<file path="config.mk">
export PLATFORM = asap7
export DESIGN_NAME = fetch_sequencer_flat
export DESIGN_NICKNAME = d
export VERILOG_FILES = /design/src/rtl/fetch_sequencer_pkg.sv /design/src/rtl/fetch_sequencer_if.sv /design/src/rtl/fetch_sequencer_program_counter.sv /design/src/rtl/fetch_sequencer.sv /design/src/flat_wrapper.sv
export SDC_FILE = /design/constraint.sdc
export NUM_CORES = 1
export LEC_CHECK = 0
export ABC_AREA = 1
export BUFFER_PORTS_ARGS = -buffer_cell BUFx4_ASAP7_75t_R
export CORE_MARGIN = 1.5
export CORE_UTILIZATION = 40
export CORNER = TC
export CTS_BUF_LIST = BUFx16f_ASAP7_75t_R
export CTS_CLUSTER_SIZE = 24
export DETAILED_ROUTE_END_ITERATION = 16
export PLACE_DENSITY_LB_ADDON = 0.12
export SYNTH_ARGS = -nofsm -noshare
export SYNTH_HDL_FRONTEND = slang
export SYNTH_SLANG_ARGS = --single-unit
</file>
<file path="constraint.sdc">
# times in ps, capacitances in fF
create_clock -name Clk -period 340 [get_ports Clk]
set_clock_uncertainty 10 [all_clocks]
set_input_delay 17 -clock Clk [delete_from_list [all_inputs] [get_ports Clk]]
set_output_delay 17 -clock Clk [all_outputs]
set_load 1 [all_outputs]
</file>
<file path="src/rtl/fetch_sequencer_pkg.sv">
// Shared definitions for the fetch sequencer and the Ctrl decoder it drives:
// sequencer states, decoder mode encodings and the NOP word.
package Definitions;

  typedef enum logic [1:0] {
    SEQ_IDLE = 2'd0,
    SEQ_RUN  = 2'd1,
    SEQ_HALT = 2'd2
  } seq_state_e;

  localparam logic [1:0] MODE_REG    = 2'b00;
  localparam logic [1:0] MODE_TARGET = 2'b01;
  localparam logic [1:0] MODE_IMM    = 2'b10;
  localparam logic [1:0] MODE_NOP    = 2'b11;

  localparam logic [8:0] NOP_WORD = 9'h000;

  function automatic logic [15:0] sat_inc16(input logic [15:0] v);
    return (v == 16'hFFFF) ? v : v + 16'd1;
  endfunction

endpackage

</file>
<file path="src/rtl/fetch_sequencer_if.sv">
// ROM and Ctrl-decoder bus seen by the fetch sequencer; master is the
// sequencer side, slave is the ROM/Ctrl side.
interface fetch_sequencer_if #(
  parameter int PC_W = 9,
  parameter int IW   = 9
);
  logic [PC_W-1:0] InstrAddr;
  logic [IW-1:0]   InstrData;
  logic [IW-1:0]   Instruction;
  logic [IW-1:0]   PrevInstruction;
  logic [1:0]      CurrState;
  logic [2:0]      CMPBits;
  logic [1:0]      NextState;
  logic [IW-1:0]   PrevInstructionIn;
  logic [2:0]      CMPBitsIn;
  logic            CMPLoadEn;
  logic            BranchEn;
  logic [PC_W-1:0] BranchTarget;
  logic            Ack;

  modport master (
    output InstrAddr, Instruction, PrevInstruction, CurrState, CMPBits,
    input  InstrData, NextState, PrevInstructionIn, CMPBitsIn, CMPLoadEn,
           BranchEn, BranchTarget, Ack
  );

  modport slave (
    input  InstrAddr, Instruction, PrevInstruction, CurrState, CMPBits,
    output InstrData, NextState, PrevInstructionIn, CMPBitsIn, CMPLoadEn,
           BranchEn, BranchTarget, Ack
  );
endinterface

</file>
<file path="src/rtl/fetch_sequencer_program_counter.sv">
// Program counter register: start load beats hold beats branch beats increment.
module program_counter #(
  parameter int              PC_W       = 9,
  parameter logic [PC_W-1:0] START_ADDR = '0
) (
  input  logic            Clk,
  input  logic            Reset,
  input  logic            load_start,
  input  logic            load_branch,
  input  logic            incr,
  input  logic            hold,
  input  logic [PC_W-1:0] branch_target,
  output logic [PC_W-1:0] pc,
  output logic            at_max
);

  logic [PC_W-1:0] pc_q, pc_d;

  always_comb begin
    pc_d = pc_q;
    if (load_start)       pc_d = START_ADDR;
    else if (hold)        pc_d = pc_q;
    else if (load_branch) pc_d = branch_target;
    else if (incr)        pc_d = pc_q + PC_W'(1);
  end

  always_ff @(posedge Clk or negedge Reset) begin
    if (!Reset) pc_q <= START_ADDR;
    else        pc_q <= pc_d;
  end

  assign pc     = pc_q;
  assign at_max = (pc_q == '1);

endmodule

</file>
<file path="src/rtl/fetch_sequencer.sv">
// Fetch/sequencing unit: owns PC, decoder mode, previous-instruction and
// compare-flag registers, and runs program start, execution and halt.
//
//   state    | meaning
//   SEQ_IDLE | after reset, waiting for Start
//   SEQ_RUN  | one instruction presented to Ctrl per cycle
//   SEQ_HALT | stopped by Ack (Done) or PC overrun (Fault); Start restarts
module fetch_sequencer
  import Definitions::*;
#(
  parameter int              PC_W       = 9,
  parameter int              IW         = 9,
  parameter logic [PC_W-1:0] START_ADDR = '0
) (
  input  logic                Clk,
  input  logic                Reset,
  input  logic                Start,
  fetch_sequencer_if.master   bus,
  output logic                Busy,
  output logic                Done,
  output logic                Fault,
  output logic [15:0]         CycleCount
);

  seq_state_e      state_q, state_d;
  logic [1:0]      curr_state_q, curr_state_d;
  logic [IW-1:0]   prev_instr_q, prev_instr_d;
  logic [2:0]      cmp_bits_q, cmp_bits_d;
  logic            busy_q, busy_d;
  logic            done_q, done_d;
  logic            fault_q, fault_d;
  logic [15:0]     cycle_cnt_q, cycle_cnt_d;

  logic            run;
  logic            start_go;
  logic            overrun;
  logic            at_max;
  logic [PC_W-1:0] pc;

  assign run      = (state_q == SEQ_RUN);
  assign start_go = Start && !run;
  // The last address only overruns when nothing redirects or stops the program.
  assign overrun  = run && at_max && !bus.BranchEn && !bus.Ack;

  program_counter #(
    .PC_W       (PC_W),
    .START_ADDR (START_ADDR)
  ) u_pc (
    .Clk           (Clk),
    .Reset         (Reset),
    .load_start    (start_go),
    .load_branch   (run && bus.BranchEn),
    .incr          (run),
    .hold          (!run || bus.Ack || overrun),
    .branch_target (bus.BranchTarget),
    .pc            (pc),
    .at_max        (at_max)
  );

  always_comb begin
    state_d      = state_q;
    curr_state_d = curr_state_q;
    prev_instr_d = prev_instr_q;
    cmp_bits_d   = cmp_bits_q;
    done_d       = done_q;
    fault_d      = fault_q;
    cycle_cnt_d  = cycle_cnt_q;
    case (state_q)
      SEQ_RUN: begin
        cycle_cnt_d = sat_inc16(cycle_cnt_q);
        if (bus.Ack) begin
          curr_state_d = MODE_REG;
          done_d       = 1'b1;
          state_d      = SEQ_HALT;
        end else begin
          curr_state_d = bus.NextState;
          prev_instr_d = bus.PrevInstructionIn;
          if (bus.CMPLoadEn) cmp_bits_d = bus.CMPBitsIn;
          if (overrun) begin
            fault_d = 1'b1;
            state_d = SEQ_HALT;
          end
        end
      end
      default: begin
        if (Start) begin
          curr_state_d = MODE_REG;
          prev_instr_d = '0;
          cmp_bits_d   = '0;
          cycle_cnt_d  = '0;
          done_d       = 1'b0;
          fault_d      = 1'b0;
          state_d      = SEQ_RUN;
        end
      end
    endcase
    busy_d = (state_d == SEQ_RUN);
  end

  always_ff @(posedge Clk or negedge Reset) begin
    if (!Reset) begin
      state_q      <= SEQ_IDLE;
      curr_state_q <= MODE_REG;
      prev_instr_q <= '0;
      cmp_bits_q   <= '0;
      busy_q       <= 1'b0;
      done_q       <= 1'b0;
      fault_q      <= 1'b0;
      cycle_cnt_q  <= '0;
    end else begin
      state_q      <= state_d;
      curr_state_q <= curr_state_d;
      prev_instr_q <= prev_instr_d;
      cmp_bits_q   <= cmp_bits_d;
      busy_q       <= busy_d;
      done_q       <= done_d;
      fault_q      <= fault_d;
      cycle_cnt_q  <= cycle_cnt_d;
    end
  end

  assign bus.InstrAddr       = pc;
  assign bus.Instruction     = run ? bus.InstrData : IW'(NOP_WORD);
  assign bus.PrevInstruction = prev_instr_q;
  assign bus.CurrState       = curr_state_q;
  assign bus.CMPBits         = cmp_bits_q;
  assign Busy                = busy_q;
  assign Done                = done_q;
  assign Fault               = fault_q;
  assign CycleCount          = cycle_cnt_q;

endmodule

</file>
<file path="src/flat_wrapper.sv">
// flat-port wrapper written by rule: the top's interface ports become plain ports
module fetch_sequencer_flat import Definitions::*;
#(
  parameter int              PC_W       = 9,
  parameter int              IW         = 9,
  parameter logic [PC_W-1:0] START_ADDR = '0
)
  (Clk, Reset, Start, Busy, Done, Fault, CycleCount, bus_InstrAddr, bus_Instruction, bus_PrevInstruction, bus_CurrState, bus_CMPBits, bus_InstrData, bus_NextState, bus_PrevInstructionIn, bus_CMPBitsIn, bus_CMPLoadEn, bus_BranchEn, bus_BranchTarget, bus_Ack);
  fetch_sequencer_if #(.PC_W(PC_W), .IW(IW)) bus_i ();
  input  logic Clk;
  input  logic Reset;
  input  logic Start;
  output logic Busy;
  output logic Done;
  output logic Fault;
  output logic [15:0] CycleCount;
  output wire logic [$bits(bus_i.InstrAddr)-1:0] bus_InstrAddr;
  output wire logic [$bits(bus_i.Instruction)-1:0] bus_Instruction;
  output wire logic [$bits(bus_i.PrevInstruction)-1:0] bus_PrevInstruction;
  output wire logic [$bits(bus_i.CurrState)-1:0] bus_CurrState;
  output wire logic [$bits(bus_i.CMPBits)-1:0] bus_CMPBits;
  input wire logic [$bits(bus_i.InstrData)-1:0] bus_InstrData;
  input wire logic [$bits(bus_i.NextState)-1:0] bus_NextState;
  input wire logic [$bits(bus_i.PrevInstructionIn)-1:0] bus_PrevInstructionIn;
  input wire logic [$bits(bus_i.CMPBitsIn)-1:0] bus_CMPBitsIn;
  input wire logic [$bits(bus_i.CMPLoadEn)-1:0] bus_CMPLoadEn;
  input wire logic [$bits(bus_i.BranchEn)-1:0] bus_BranchEn;
  input wire logic [$bits(bus_i.BranchTarget)-1:0] bus_BranchTarget;
  input wire logic [$bits(bus_i.Ack)-1:0] bus_Ack;
  assign bus_InstrAddr = bus_i.InstrAddr;
  assign bus_Instruction = bus_i.Instruction;
  assign bus_PrevInstruction = bus_i.PrevInstruction;
  assign bus_CurrState = bus_i.CurrState;
  assign bus_CMPBits = bus_i.CMPBits;
  assign bus_i.InstrData = bus_InstrData;
  assign bus_i.NextState = bus_NextState;
  assign bus_i.PrevInstructionIn = bus_PrevInstructionIn;
  assign bus_i.CMPBitsIn = bus_CMPBitsIn;
  assign bus_i.CMPLoadEn = bus_CMPLoadEn;
  assign bus_i.BranchEn = bus_BranchEn;
  assign bus_i.BranchTarget = bus_BranchTarget;
  assign bus_i.Ack = bus_Ack;
  fetch_sequencer #(.PC_W(PC_W), .IW(IW), .START_ADDR(START_ADDR)) u_core (.Clk(Clk), .Reset(Reset), .Start(Start), .bus(bus_i), .Busy(Busy), .Done(Done), .Fault(Fault), .CycleCount(CycleCount));
endmodule
</file>
==> results of run 1 <==
-- path summary, 6_finish.rpt --
path	end	cells after the start
hold reg to reg	u_core.CycleCount[6]	1
setup reg to reg	u_core.u_pc.pc[0]	7
hold / removal	u_core.u_pc.pc[3]	2
setup / recovery	u_core.u_pc.pc[0]	7
min in group Clk	u_core.Done	2
max in group asynchronous	u_core.CycleCount[3]	2
-- cells by family after synthesis --
kind of cell	count (synthesis)
and+or+nand+nor	110
other	1
DFF	44
buffers and inverters	67
AOI/OAI and AO/OA	75
xor gates and xnor gates	6
-- synthesized netlist by cell type --
library cell             number  area [sq um]
INVx1_ASAP7_75t_R            56          2.45
DFFASRHQNx1_ASAP7_75t_R      44          16.7
NAND2x1_ASAP7_75t_R          42          3.67
NOR2x1_ASAP7_75t_R           38          3.32
OAI21x1_ASAP7_75t_R          24          2.80
AOI21x1_ASAP7_75t_R          13          1.52
AND3x1_ASAP7_75t_R           12          1.05
AO22x1_ASAP7_75t_R           12          1.57
AO21x1_ASAP7_75t_R           11         0.962
OA21x2_ASAP7_75t_R            7         0.714
NAND3x1_ASAP7_75t_R           6         0.962
AND2x2_ASAP7_75t_R            5         0.437
XOR2x2_ASAP7_75t_R            5         0.802
AO32x1_ASAP7_75t_R            4         0.467
BUFx2_ASAP7_75t_R             4         0.292
INVx2_ASAP7_75t_R             4         0.233
AO21x2_ASAP7_75t_R            3         0.306
NOR2x2_ASAP7_75t_R            3         0.437
OR2x2_ASAP7_75t_R             2         0.175
AOI211x1_ASAP7_75t_R          1         0.175
BUFx4f_ASAP7_75t_R            1         0.117
BUFx6f_ASAP7_75t_R            1         0.146
INVx4_ASAP7_75t_R             1        0.0875
NAND2x2_ASAP7_75t_R           1         0.146
OR3x1_ASAP7_75t_R             1        0.0875
TIEHIx1_ASAP7_75t_R           1        0.0437
XNOR2x2_ASAP7_75t_R           1         0.160
-- flip-flops by register name, indices dropped and copies added (netlist names) --
signal	flops
u_core.CycleCount	16
u_core.bus.PrevInstruction	9
u_core.u_pc.pc	9
u_core.bus.CMPBits	3
u_core.bus.CurrState	2
u_core.state_q	2
u_core.Busy	1
u_core.Done	1
u_core.Fault	1
-- metrics by stage --
step           instances  utilization [%]
4_1_cts              532             57.9
3_3_place_gp         508             54.8
6_report             532             57.9
5_1_grt              532             57.9
3_5_place_dp         508             54.8
2_1_floorplan        346                -
-- final cells by class --
class / instances / share of cell area [%]
Tap cell: 72 / 3.75
Multi-Input combinational cell: 191 / 35.4
Clock buffer: 5 / 2.87
Sequential cell: 44 / 29.8
Timing Repair Buffer: 112 / 19.4
Tie cell: 44 / 3.44
Inverter: 61 / 4.95
Clock inverter: 3 / 0.391
-- metal layers --
metal / vias to the layer above / wire length [um]
M1: 1223 / -
M5: 0 / 35
M3: 187 / 389
M4: 47 / 106
M7: - / 0
M2: 1668 / 374
M6: 0 / 0
-- power breakdown --
group          internal (mW)  switching, mW  leakage, nW
logic                  0.183          0.210         35.1
registers              0.176         0.0271         6.63
clock network          0.105         0.0632         2.79
-- critical path, cell delays in order, from the launching register on --
cell and delay, ps:
DFFASRHQNx1_ASAP7_75t_R 67, NOR2x1_ASAP7_75t_R 27, NAND2x1_ASAP7_75t_R 23, NOR2x1_ASAP7_75t_R 25, NAND2x1_ASAP7_75t_R 22, OAI21x1_ASAP7_75t_R 67
NAND2x1_ASAP7_75t_R 24, OAI21x1_ASAP7_75t_R 12
==> metrics.md, run 1 <==
| Metric | Value |
|---|---|
| Aggregate global-route resource usage | `slightly below 7%` |
| Maximum ir drop on the vdd rail | `0.00432 V` |
| Via count | `3,125` |
| Die Height | `13.0 um` |
| Largest family of logic cells by synthesized area | `simple AND/OR/NAND/NOR gates` |
| Average routed wire per standard cell | `~1.7 um` |
| DR vias/cell | `about 5.9` |
| Fin. Hold Viols | `3` |
| Die Footprint | `168 sq um` |
| CP startpoint kind | `flip-flop` |
| Number of register bits inferred by synthesis | `44` |
| Remaining max-slew budget at the tightest pin | `57.3%` |
| DR DRC count | `0` |
| Post-Synthesis Mean Instance Area | `0.131 sq um` |
| Area occupied by registers | `16.7 sq um` |
| Post-synthesis simple-gate area fraction | `25.9%` |
| Layer with the highest usage | `M2` |
| Global-route wire length before repair | `1460 um` |
| Pwr/cell area | `13,700 nW/um^2` |
| Cell at the root of the clock tree | `BUFx16f_ASAP7_75t_R` |
| TritonCTS clock tree | `built` |
| Clock slew at the register clock pins of the worst setup and hold paths | `11 ps` |
| Setup Crit Path Kind | `flip-flop to flip-flop` |
| RSZ-0062 raised after global routing | `no` |
| Count of inserted antenna diode cells | `0` |
| Violations in the final reports | `hold timing` |
| Syn Std Cell Area | `39.8 sq um` |
| Multi-input combinational cell area | `19.8 sq um` |
| Data arrival time of the critical path | `313 ps` |
| Final weighted congestion in routability-driven placement | `0.537` |
| Area of placed instances | `approximately 53 sq um` |
| Period Utilization, post-route | `between 80% and 90%` |
| Global routing M3 resource utilization | `about an eighth` |
| Worst-path maximum fanout | `12` |
| Fill cell instance count of the final layout | `roughly 530` |
| Leading cell types in the layout, fill and taps excluded | `88 x BUFx4_ASAP7_75t_R, 56 x INVx1_ASAP7_75t_R, 44 x DFFASRHQNx1_ASAP7_75t_R, 44 x TIEHIx1_ASAP7_75t_R, 42 x NAND2x1_ASAP7_75t_R` |
| Max-capacitance violation count | `0` |
| Seq/Total Area, Yosys | `about two fifths` |
| Final net count | `497` |
| Number of buffers inserted by port buffering | `88` |
| Setup Viol. Count Final | `0` |
| Total congestion overflow | `0` |
| Clock latency on the worst-skew pair | `42 ps` |
| Number of instances in the synthesized netlist | `about 300` |
| Remaining antenna violation count after routing | `0` |
| HPWL reported at the end of detailed placement | `709 um` |
| CTS HTree Levels | `2` |
| Sum of negative setup slack | `0 ps` |
| Die Span X | `13.0 um` |
| M2 track demand over resource | `between 10% and 20%` |
| Result of the run | `finished, violations left` |
| Post-cts gate resize count | `0` |
| CTS Sinks | `44` |
| Clock period minus final worst setup slack | `303 ps` |
| Beginning of the critical path | `u_core.u_pc.pc[3]` |
| Netlist cell types | `27` |
| Count of yosys warnings during synthesis | `1` |
| Overall power consumption | `approximately 0.76 mW` |
| Final setup margin | `36.5 ps` |
| Worst R2R Setup Slack | `37 ps` |
| Compound-Gate Fraction of Synth Area | `21.4%` |
| Kind of end point of the critical path | `flip-flop` |
| Post-CTS repair timing setup buffer count | `0` |
| Adder-cell share of the synthesized area | `0%` |
| Startpoint of the worst register-to-register path | `u_core.u_pc.pc[3]` |
| P&R area growth vs syn | `40.4%` |
| Router iterations before antenna repair | `3` |
| P_leak | `44.5 nW` |
| Total of hold buffers inserted after clock tree synthesis | `16` |
| Slew Limit Fails | `0` |
| Post-route worst hold slack | `-3.26 ps` |
| Highest Clock Rate | `3300 MHz` |
| Data required time at the worst endpoint | `349 ps` |
| Post-layout instance area | `55.9 sq um` |
| Parity-gate share of the synthesized area counting xor and xnor cells | `2.42%` |
| Ratio of cells with drive above 1 in the final layout | `about a third` |
| Via count of the first global-routing pass | `2,993` |
| Number of buffers created by CTS | `5` |
| Maximum number of pins on one net before global-route repair | `45` |
| Classification of the worst-slack hold path | `input pin to asynchronous set/reset pin` |
| Most frequent standard cell in the layout excluding fill and tap cells | `BUFx4_ASAP7_75t_R` |
| Number of DRC markers in iteration 0 | `108` |
| Initial cell density of the core | `between 40 and 50%` |
| Pre-CTS setup slack | `slightly below 40 ps` |
| Core Region | `~97 sq um` |
| Number of buffers on the longest clock path | `2` |
| Number of I/O pins | `89` |
| Global-route M4 utilization | `3.48%` |
| WL final | `slightly above 900 um` |
| Number of placement rows | `36` |
| Transition time at the pin with the least slew margin | `around 140 ps` |
(Power assumes the default switching activity.)
==> run 2: changes to the inputs <==
--- a/config.mk
+++ b/config.mk
@@ -6,13 +6,13 @@
 export NUM_CORES = 1
 export LEC_CHECK = 0
 export ABC_AREA = 1
-export BUFFER_PORTS_ARGS = -buffer_cell BUFx4_ASAP7_75t_R
 export CORE_MARGIN = 1.5
-export CORE_UTILIZATION = 40
+export CORE_UTILIZATION = 63
 export CORNER = TC
 export CTS_BUF_LIST = BUFx16f_ASAP7_75t_R
 export CTS_CLUSTER_SIZE = 24
 export DETAILED_ROUTE_END_ITERATION = 16
+export DONT_BUFFER_PORTS = 1
 export PLACE_DENSITY_LB_ADDON = 0.12
 export SYNTH_ARGS = -nofsm -noshare
 export SYNTH_HDL_FRONTEND = slang
==> run 2 against run 1 <==
Effect of this change: the flow still finishes with violations (hold timing); fmax is 1.7% lower; combinational power is 17% lower; wire length is 5.2% lower; die area is 29% lower; highest routed layer unchanged.
==> metrics.md, run 2 (same netlist as run 1, synthesis figures left out) <==
| Metric | Value |
|---|---|
| DR vias/cell | `6.42 (+9.3%)` |
| Highest-delay cell along the critical path | `DFFASRHQNx1_ASAP7_75t_R` |
| CTS HTree Levels | `2 (unchanged)` |
| Number of placement rows | `29 (-19%)` |
| Data arrival time of the critical path | `316 ps (+3 ps)` |
| Setup Viol. Count Final | `0 (unchanged)` |
| Startpoint of the worst register-to-register path | `u_core.u_pc.pc[3]` |
| P&R area growth vs syn | `21.6%` |
| Global-route wire length before repair | `1380 um (-6.0%)` |
| Area occupied by registers | `16.7 sq um (unchanged)` |
| Worst-path maximum fanout | `12 (unchanged)` |
| Beginning of the critical path | `u_core.u_pc.pc[3]` |
| Dominant delay contributor by cell family on the critical path | `simple AND/OR/NAND/NOR gates` |
| Pre-CTS setup slack | `41.5 ps (+2.69 ps)` |
| Die Footprint | `120 sq um (-29%)` |
| Combinational power share | `46.9% (-4.6 points)` |
| Via count of the first global-routing pass | `2,694 (-10%)` |
| Buffers and inverters on the worst path | `0 (unchanged)` |
| Clock latency on the worst-skew pair | `41 ps (about the same)` |
| Remaining antenna violation count after routing | `0 (unchanged)` |
| Final setup margin | `31.4 ps (-5.17 ps)` |
| Setup Crit Path Kind | `flip-flop to flip-flop` |
| Maximum single-stage delay on the critical path | `67 ps (about the same)` |
| Switching Fraction | `41.7% (+2.4 points)` |
| HPWL reported at the end of detailed placement | `627 um (-12%)` |
| Aggregate global-route resource usage | `8.82% (+2.1 points)` |
| Final net count | `435 (-12%)` |
| Number of flip-flops under the largest register name | `16 (unchanged)` |
| Post-CTS repair timing setup buffer count | `0 (unchanged)` |
| Period Utilization, post-route | `90.8% (+1.5 points)` |
| Core Region | `62.2 sq um (-36%)` |
| TritonCTS clock tree | `built` |
| Max-capacitance violation count | `0 (unchanged)` |
| Total congestion overflow | `0 (unchanged)` |
| Final weighted congestion in routability-driven placement | `0.545 (+1.5%)` |
| Maximum ir drop on the vdd rail | `0.00538 V (+24%)` |
| Internal cell power | `0.408 mW (-12%)` |
| Number of DRC markers in iteration 0 | `62 (-43%)` |
| Cell at the root of the clock tree | `BUFx16f_ASAP7_75t_R` |
| Sum of negative setup slack | `0 ps (unchanged)` |
| Fin. Hold Viols | `4 (+1)` |
| Clock period minus final worst setup slack | `309 ps (+5.17 ps)` |
| Net switching power | `0.292 mW (-2.9%)` |
| Slew Limit Fails | `0 (unchanged)` |
| Post-route worst hold slack | `-1.56 ps (+1.71 ps)` |
| Kind of end point of the critical path | `flip-flop` |
| Classification of the worst-slack hold path | `input pin to asynchronous set/reset pin` |
| Transition time at the pin with the least slew margin | `197 ps (+60.2 ps)` |
| Cell repeated most along the worst path | `NAND2x1_ASAP7_75t_R` |
| Result of the run | `finished, violations left` |
| Initial cell density of the core | `64.1% (+23 points)` |
| Inst Count DP | `406 (-20%)` |
| Leading cell types in the layout, fill and taps excluded | `56 x INVx1_ASAP7_75t_R, 44 x DFFASRHQNx1_ASAP7_75t_R, 44 x TIEHIx1_ASAP7_75t_R` |
| DR DRC count | `0 (unchanged)` |
| Number of buffers on the longest clock path | `2 (unchanged)` |
| WL final | `859 um (-5.2%)` |
| Maximum number of pins on one net before global-route repair | `45 (unchanged)` |
| Number of I/O pins | `89 (unchanged)` |
| Most frequent standard cell in the layout excluding fill and tap cells | `INVx1_ASAP7_75t_R` |
| Remaining max-slew budget at the tightest pin | `38.4% (-19 points)` |
| Portion of total power attributed to the clock network | `24.1% (+2.1 points)` |
| Pwr/cell area | `14,500 nW/um^2 (+5.7%)` |
| Average routed wire per standard cell | `1.88 um (+11%)` |
| Number of buffers inserted by port buffering | `0 (-100%)` |
| Clock slew at the register clock pins of the worst setup and hold paths | `13 ps (+2 ps)` |
| Die Span X | `11.0 um (-16%)` |
| CP startpoint kind | `flip-flop` |
| Number of buffers created by CTS | `5 (unchanged)` |
| Via count | `2,927 (-6.3%)` |
| Die Height | `11.0 um (-16%)` |
| Number of cells in the finished layout apart from fillers | `456 (-14%)` |
| RSZ-0062 raised after global routing | `no` |
| Fill cell instance count of the final layout | `326 (-38%)` |
| Violations in the final reports | `hold timing` |
| Highest Clock Rate | `3240 MHz (-1.7%)` |
| CTS Sinks | `44 (unchanged)` |
| Register share of total power | `29.0% (+2.5 points)` |
| Multi-input combinational cell area | `19.8 sq um (unchanged)` |
| Router iterations before antenna repair | `4 (+1)` |
| Data required time at the worst endpoint | `348 ps (-2 ps)` |
| Cell breakdown of the critical path | `NOR2x1 > NAND2x1 > NOR2x1 > NAND2x1 > OAI21x1 > NAND2x1 > OAI21x1` |
| Overall power consumption | `0.700 mW (-8.4%)` |
| P_leak | `32.8 nW (-26%)` |
| Count of inserted antenna diode cells | `0 (unchanged)` |
| Ratio of cells with drive above 1 in the final layout | `22.6% (-10 points)` |
## run 2: changes by cell type in the layout (fill, tap and decap cells not counted), sizes merged
cell,change
BUF,-62
## run 2: worst reg2reg max path, stage delays in order (launching register included)
cell	delay, ps
DFFASRHQNx1_ASAP7_75t_R	67
NOR2x1_ASAP7_75t_R	27
NAND2x1_ASAP7_75t_R	23
NOR2x1_ASAP7_75t_R	26
NAND2x1_ASAP7_75t_R	23
OAI21x1_ASAP7_75t_R	68
NAND2x1_ASAP7_75t_R	29
OAI21x1_ASAP7_75t_R	12
## run 2: cell type report
| class | count | share of cell area [%] |
|---|---|---|
| tie cells | 44 | 3.97 |
| flip-flops and latches | 44 | 34.4 |
| clock inverters | 3 | 0.452 |
| clock buffers | 5 | 3.31 |
| well taps | 58 | 3.49 |
| multi-input cells | 191 | 40.8 |
| inverters | 61 | 5.72 |
| repair buffers | 50 | 7.77 |
## run 2: final timing paths
kind,endpoint,cells after the start,slack [ps]
min in group Clk,u_core.u_pc.pc[5],4,0.5
min reg2reg,u_core.CycleCount[6],1,59
min,u_core.CycleCount[6],1,-2
max reg2reg,u_core.u_pc.pc[6],7,31
max in group asynchronous,u_core.u_pc.pc[6],1,278
max,u_core.u_pc.pc[6],7,31
## run 2: per-layer routing
layer | vias up | wire length, um | global-route usage [%]
M5 | 0 | 35 | 2.56
M6 | 0 | 0 | 0
M1 | 1099 | - | -
M2 | 1564 | 315 | 20.6
M7 | - | 0 | 0
M4 | 39 | 129 | 4.36
M3 | 225 | 379 | 15.9
## run 2: power groups by stage
stage,sequential [mW],clock [mW],combinational [mW]
after floorplan,0.203,0,0.258
after global placement,0.205,0,0.292
after detailed placement,0.205,0,0.294
after CTS,0.203,0.169,0.328
after global routing,0.206,0.174,0.346
final,0.203,0.168,0.328
## run 2: timing repair
item	4_1_cts	5_1_grt
hold buffers	42	0
hold endpoints to repair	68	0
gates resized for setup	0	0
## run 2: stage by stage
step	utilization (%)	instance area, sq um
finish	77.9	48.4
global route	77.9	48.4
CTS	77.9	48.4
detailed placement	70.0	43.5
global placement	70.0	43.5
floorplan	-	41.7
==> run 3: changes to the inputs <==
--- a/config.mk
+++ b/config.mk
@@ -13,7 +13,7 @@
 export CTS_CLUSTER_SIZE = 24
 export DETAILED_ROUTE_END_ITERATION = 16
 export DONT_BUFFER_PORTS = 1
-export PLACE_DENSITY_LB_ADDON = 0.12
+export PLACE_DENSITY = 0.91
 export SYNTH_ARGS = -nofsm -noshare
 export SYNTH_HDL_FRONTEND = slang
 export SYNTH_SLANG_ARGS = --single-unit
==> run 3 against run 2 <==
Effect of this change: combinational power about the same; cell area grew 0.12%; fmax is 0.13% higher; largest power group unchanged; sequential power is essentially flat; flip-flop and latch count did not move; critical endpoint unchanged; the run still ends with hold timing unresolved; worst setup slack better by 0.41 ps; register-to-register slack barely moved; power rose by 1.0%; clock-buffer cell count is the same; global-route usage up 0.36 points.
==> metrics.md, run 3 (same netlist as run 1, synthesis figures left out) <==
| Metric | Value |
|---|---|
| Result of the run | `finished, violations left` |
| Violations in the final reports | `hold timing` |
| Data required time at the worst endpoint | `348 ps (about the same)` |
| HPWL reported at the end of detailed placement | `658 um (+4.8%)` |
| Post-route worst hold slack | `-3.55 ps (-2.00 ps)` |
| Count of inserted antenna diode cells | `0 (unchanged)` |
| DR DRC count | `0 (unchanged)` |
| Clock latency on the worst-skew pair | `42 ps (about the same)` |
| Number of I/O pins | `89 (unchanged)` |
| Clock period minus final worst setup slack | `308 ps (-0.410 ps)` |
| Setup Crit Path Kind | `flip-flop to flip-flop` |
| Maximum number of pins on one net before global-route repair | `45 (unchanged)` |
| Number of flip-flops under the largest register name | `16 (unchanged)` |
| Cell breakdown of the critical path | `NOR2x1 > NAND2x1 > NOR2x1 > NAND2x1 > OAI21x1 > NAND2x1 > OAI21x1` |
| WL final | `894 um (+4.1%)` |
| Number of buffers on the longest clock path | `2 (unchanged)` |
| TritonCTS clock tree | `built` |
| Initial cell density of the core | `64.1% (unchanged)` |
| Number of buffers inserted by port buffering | `0 (unchanged)` |
| Fin. Hold Viols | `7 (+3)` |
| Cell repeated most along the worst path | `NAND2x1_ASAP7_75t_R` |
| Global-route wire length before repair | `1430 um (+4.1%)` |
| Sum of negative setup slack | `0 ps (unchanged)` |
| Die Footprint | `120 sq um (unchanged)` |
| Ratio of cells with drive above 1 in the final layout | `22.6% (unchanged)` |
| Final setup margin | `31.8 ps (+0.410 ps)` |
| Highest Clock Rate | `3240 MHz (+0.13%)` |
| Die Span X | `11.0 um (unchanged)` |
| Via count | `3,026 (+3.4%)` |
| P_leak | `32.9 nW (+0.31%)` |
| CTS HTree Levels | `2 (unchanged)` |
| Pre-CTS setup slack | `38.6 ps (-2.85 ps)` |
| Kind of end point of the critical path | `flip-flop` |
| Post-CTS repair timing setup buffer count | `0 (unchanged)` |
| Aggregate global-route resource usage | `9.17% (+0.36 points)` |
| Number of DRC markers in iteration 0 | `84 (+35%)` |
| Highest-delay cell along the critical path | `DFFASRHQNx1_ASAP7_75t_R` |
| Max-capacitance violation count | `0 (unchanged)` |
| Number of buffers created by CTS | `5 (unchanged)` |
| Setup Viol. Count Final | `0 (unchanged)` |
| P&R area growth vs syn | `21.8%` |
| Core Region | `62.2 sq um (unchanged)` |
| Final core utilization | `78.0% (+0.094 points)` |
| Via count of the first global-routing pass | `2,826 (+4.9%)` |
| Classification of the worst-slack hold path | `input pin to asynchronous set/reset pin` |
| Leading cell types in the layout, fill and taps excluded | `56 x INVx1_ASAP7_75t_R, 44 x DFFASRHQNx1_ASAP7_75t_R, 44 x TIEHIx1_ASAP7_75t_R` |
| Buffers and inverters on the worst path | `0 (unchanged)` |
| Slew Limit Fails | `0 (unchanged)` |
| Router iterations before antenna repair | `4 (unchanged)` |
| Dominant delay contributor by cell family on the critical path | `simple AND/OR/NAND/NOR gates` |
| Maximum ir drop on the vdd rail | `0.00645 V (+20%)` |
| Pwr/cell area | `14,600 nW/um^2 (+0.89%)` |
| Worst R2R Setup Slack | `32 ps (about the same)` |
| Cell at the root of the clock tree | `BUFx16f_ASAP7_75t_R` |
| Total congestion overflow | `0 (unchanged)` |
| RSZ-0062 raised after global routing | `no` |
| Average routed wire per standard cell | `1.96 um (+4.1%)` |
| CP startpoint kind | `flip-flop` |
| Remaining antenna violation count after routing | `0 (unchanged)` |
| Worst-path maximum fanout | `12 (unchanged)` |
| Period Utilization, post-route | `90.7% (-0.12 points)` |
| Remaining max-slew budget at the tightest pin | `40.3% (+1.9 points)` |
| CTS Sinks | `44 (unchanged)` |
| Final weighted congestion in routability-driven placement | `0.561 (+3.0%)` |
| Data arrival time of the critical path | `316 ps (about the same)` |
| Transition time at the pin with the least slew margin | `191 ps (-6.14 ps)` |
| Most frequent standard cell in the layout excluding fill and tap cells | `INVx1_ASAP7_75t_R` |
| Final net count | `435 (unchanged)` |
| Clock slew at the register clock pins of the worst setup and hold paths | `13 ps (about the same)` |
| Number of placement rows | `29 (unchanged)` |
| Maximum single-stage delay on the critical path | `67 ps (about the same)` |
| DR vias/cell | `6.64 (+3.4%)` |
| Die Height | `11.0 um (unchanged)` |
==> run 3: cell types whose count changed in the layout (fill, tap and decap cells not counted) <==
cell / previous run / this run
INVx3_ASAP7_75t_R: 3 / 1
INVx4_ASAP7_75t_R: 1 / 2
INVx6_ASAP7_75t_R: 0 / 1
==> run 3: what timing repair did <==
item                                   CTS  global route
hold buffers                            42             0
gates resized for setup                  0             0
endpoints found under the hold margin   68             0
==> run 3: layer usage <==
metal  share of wire (%)  vias to the layer above  global-route usage [%]  routed length (um)
M5                   4.4                        0                    2.63                  39
M4                    16                       44                    4.30                 139
M6                     0                        0                       0                   0
M1                     -                     1099                       -                   -
M7                     0                        -                       0                   0
M3                    47                      292                    18.5                 424
M2                    32                     1591                    19.3                 290
==> run 3: through the flow <==
stage          instance area (sq um)  power (mW)  std cells
2_1_floorplan                   41.7       0.460        346
6_report                        48.5       0.707        456
3_3_place_gp                    43.5       0.495        406
4_1_cts                         48.5       0.705        456
3_5_place_dp                    43.5       0.500        406
5_1_grt                         48.5       0.732        456
==> run 3: path summary, 6_finish.rpt <==
check,from,endpoint,cells after the start
max,u_core.u_pc.pc[3],u_core.u_pc.pc[6],7
min,Reset,u_core.CycleCount[12],1
max reg2reg,u_core.u_pc.pc[3],u_core.u_pc.pc[6],7
min reg2reg,u_core.CycleCount[6],u_core.CycleCount[6],1
max in group asynchronous,Reset,u_core.CycleCount[10],1
min in group Clk,bus_BranchTarget[4],u_core.u_pc.pc[4],4
==> run 3: power by group <==
part / switching [mW] / leakage [nW] / total, mW / internal (mW)
Clock: 0.0654 / 2.89 / 0.172 / 0.106
Combinational: 0.203 / 23.3 / 0.331 / 0.127
Sequential: 0.0286 / 6.63 / 0.204 / 0.176
Total: 0.297 / 32.9 / 0.707 / 0.410
==> run 3: worst register-to-register path, stage delays in order (launching register included) <==
cell                     delay, ps
DFFASRHQNx1_ASAP7_75t_R         67
NOR2x1_ASAP7_75t_R              27
NAND2x1_ASAP7_75t_R             23
NOR2x1_ASAP7_75t_R              25
NAND2x1_ASAP7_75t_R             23
OAI21x1_ASAP7_75t_R             67
NAND2x1_ASAP7_75t_R             29
OAI21x1_ASAP7_75t_R             14
==> run 3: layout make-up <==
class                      count  area, sq um
multi-input combinational    191         19.8
sequential                    44         16.7
fill                         273         13.7
timing repair buffer          50         3.76
inverter                      61         2.77
tie                           44         1.92
tap                           58         1.69
clock buffer                   5         1.60
clock inverter                 3        0.277
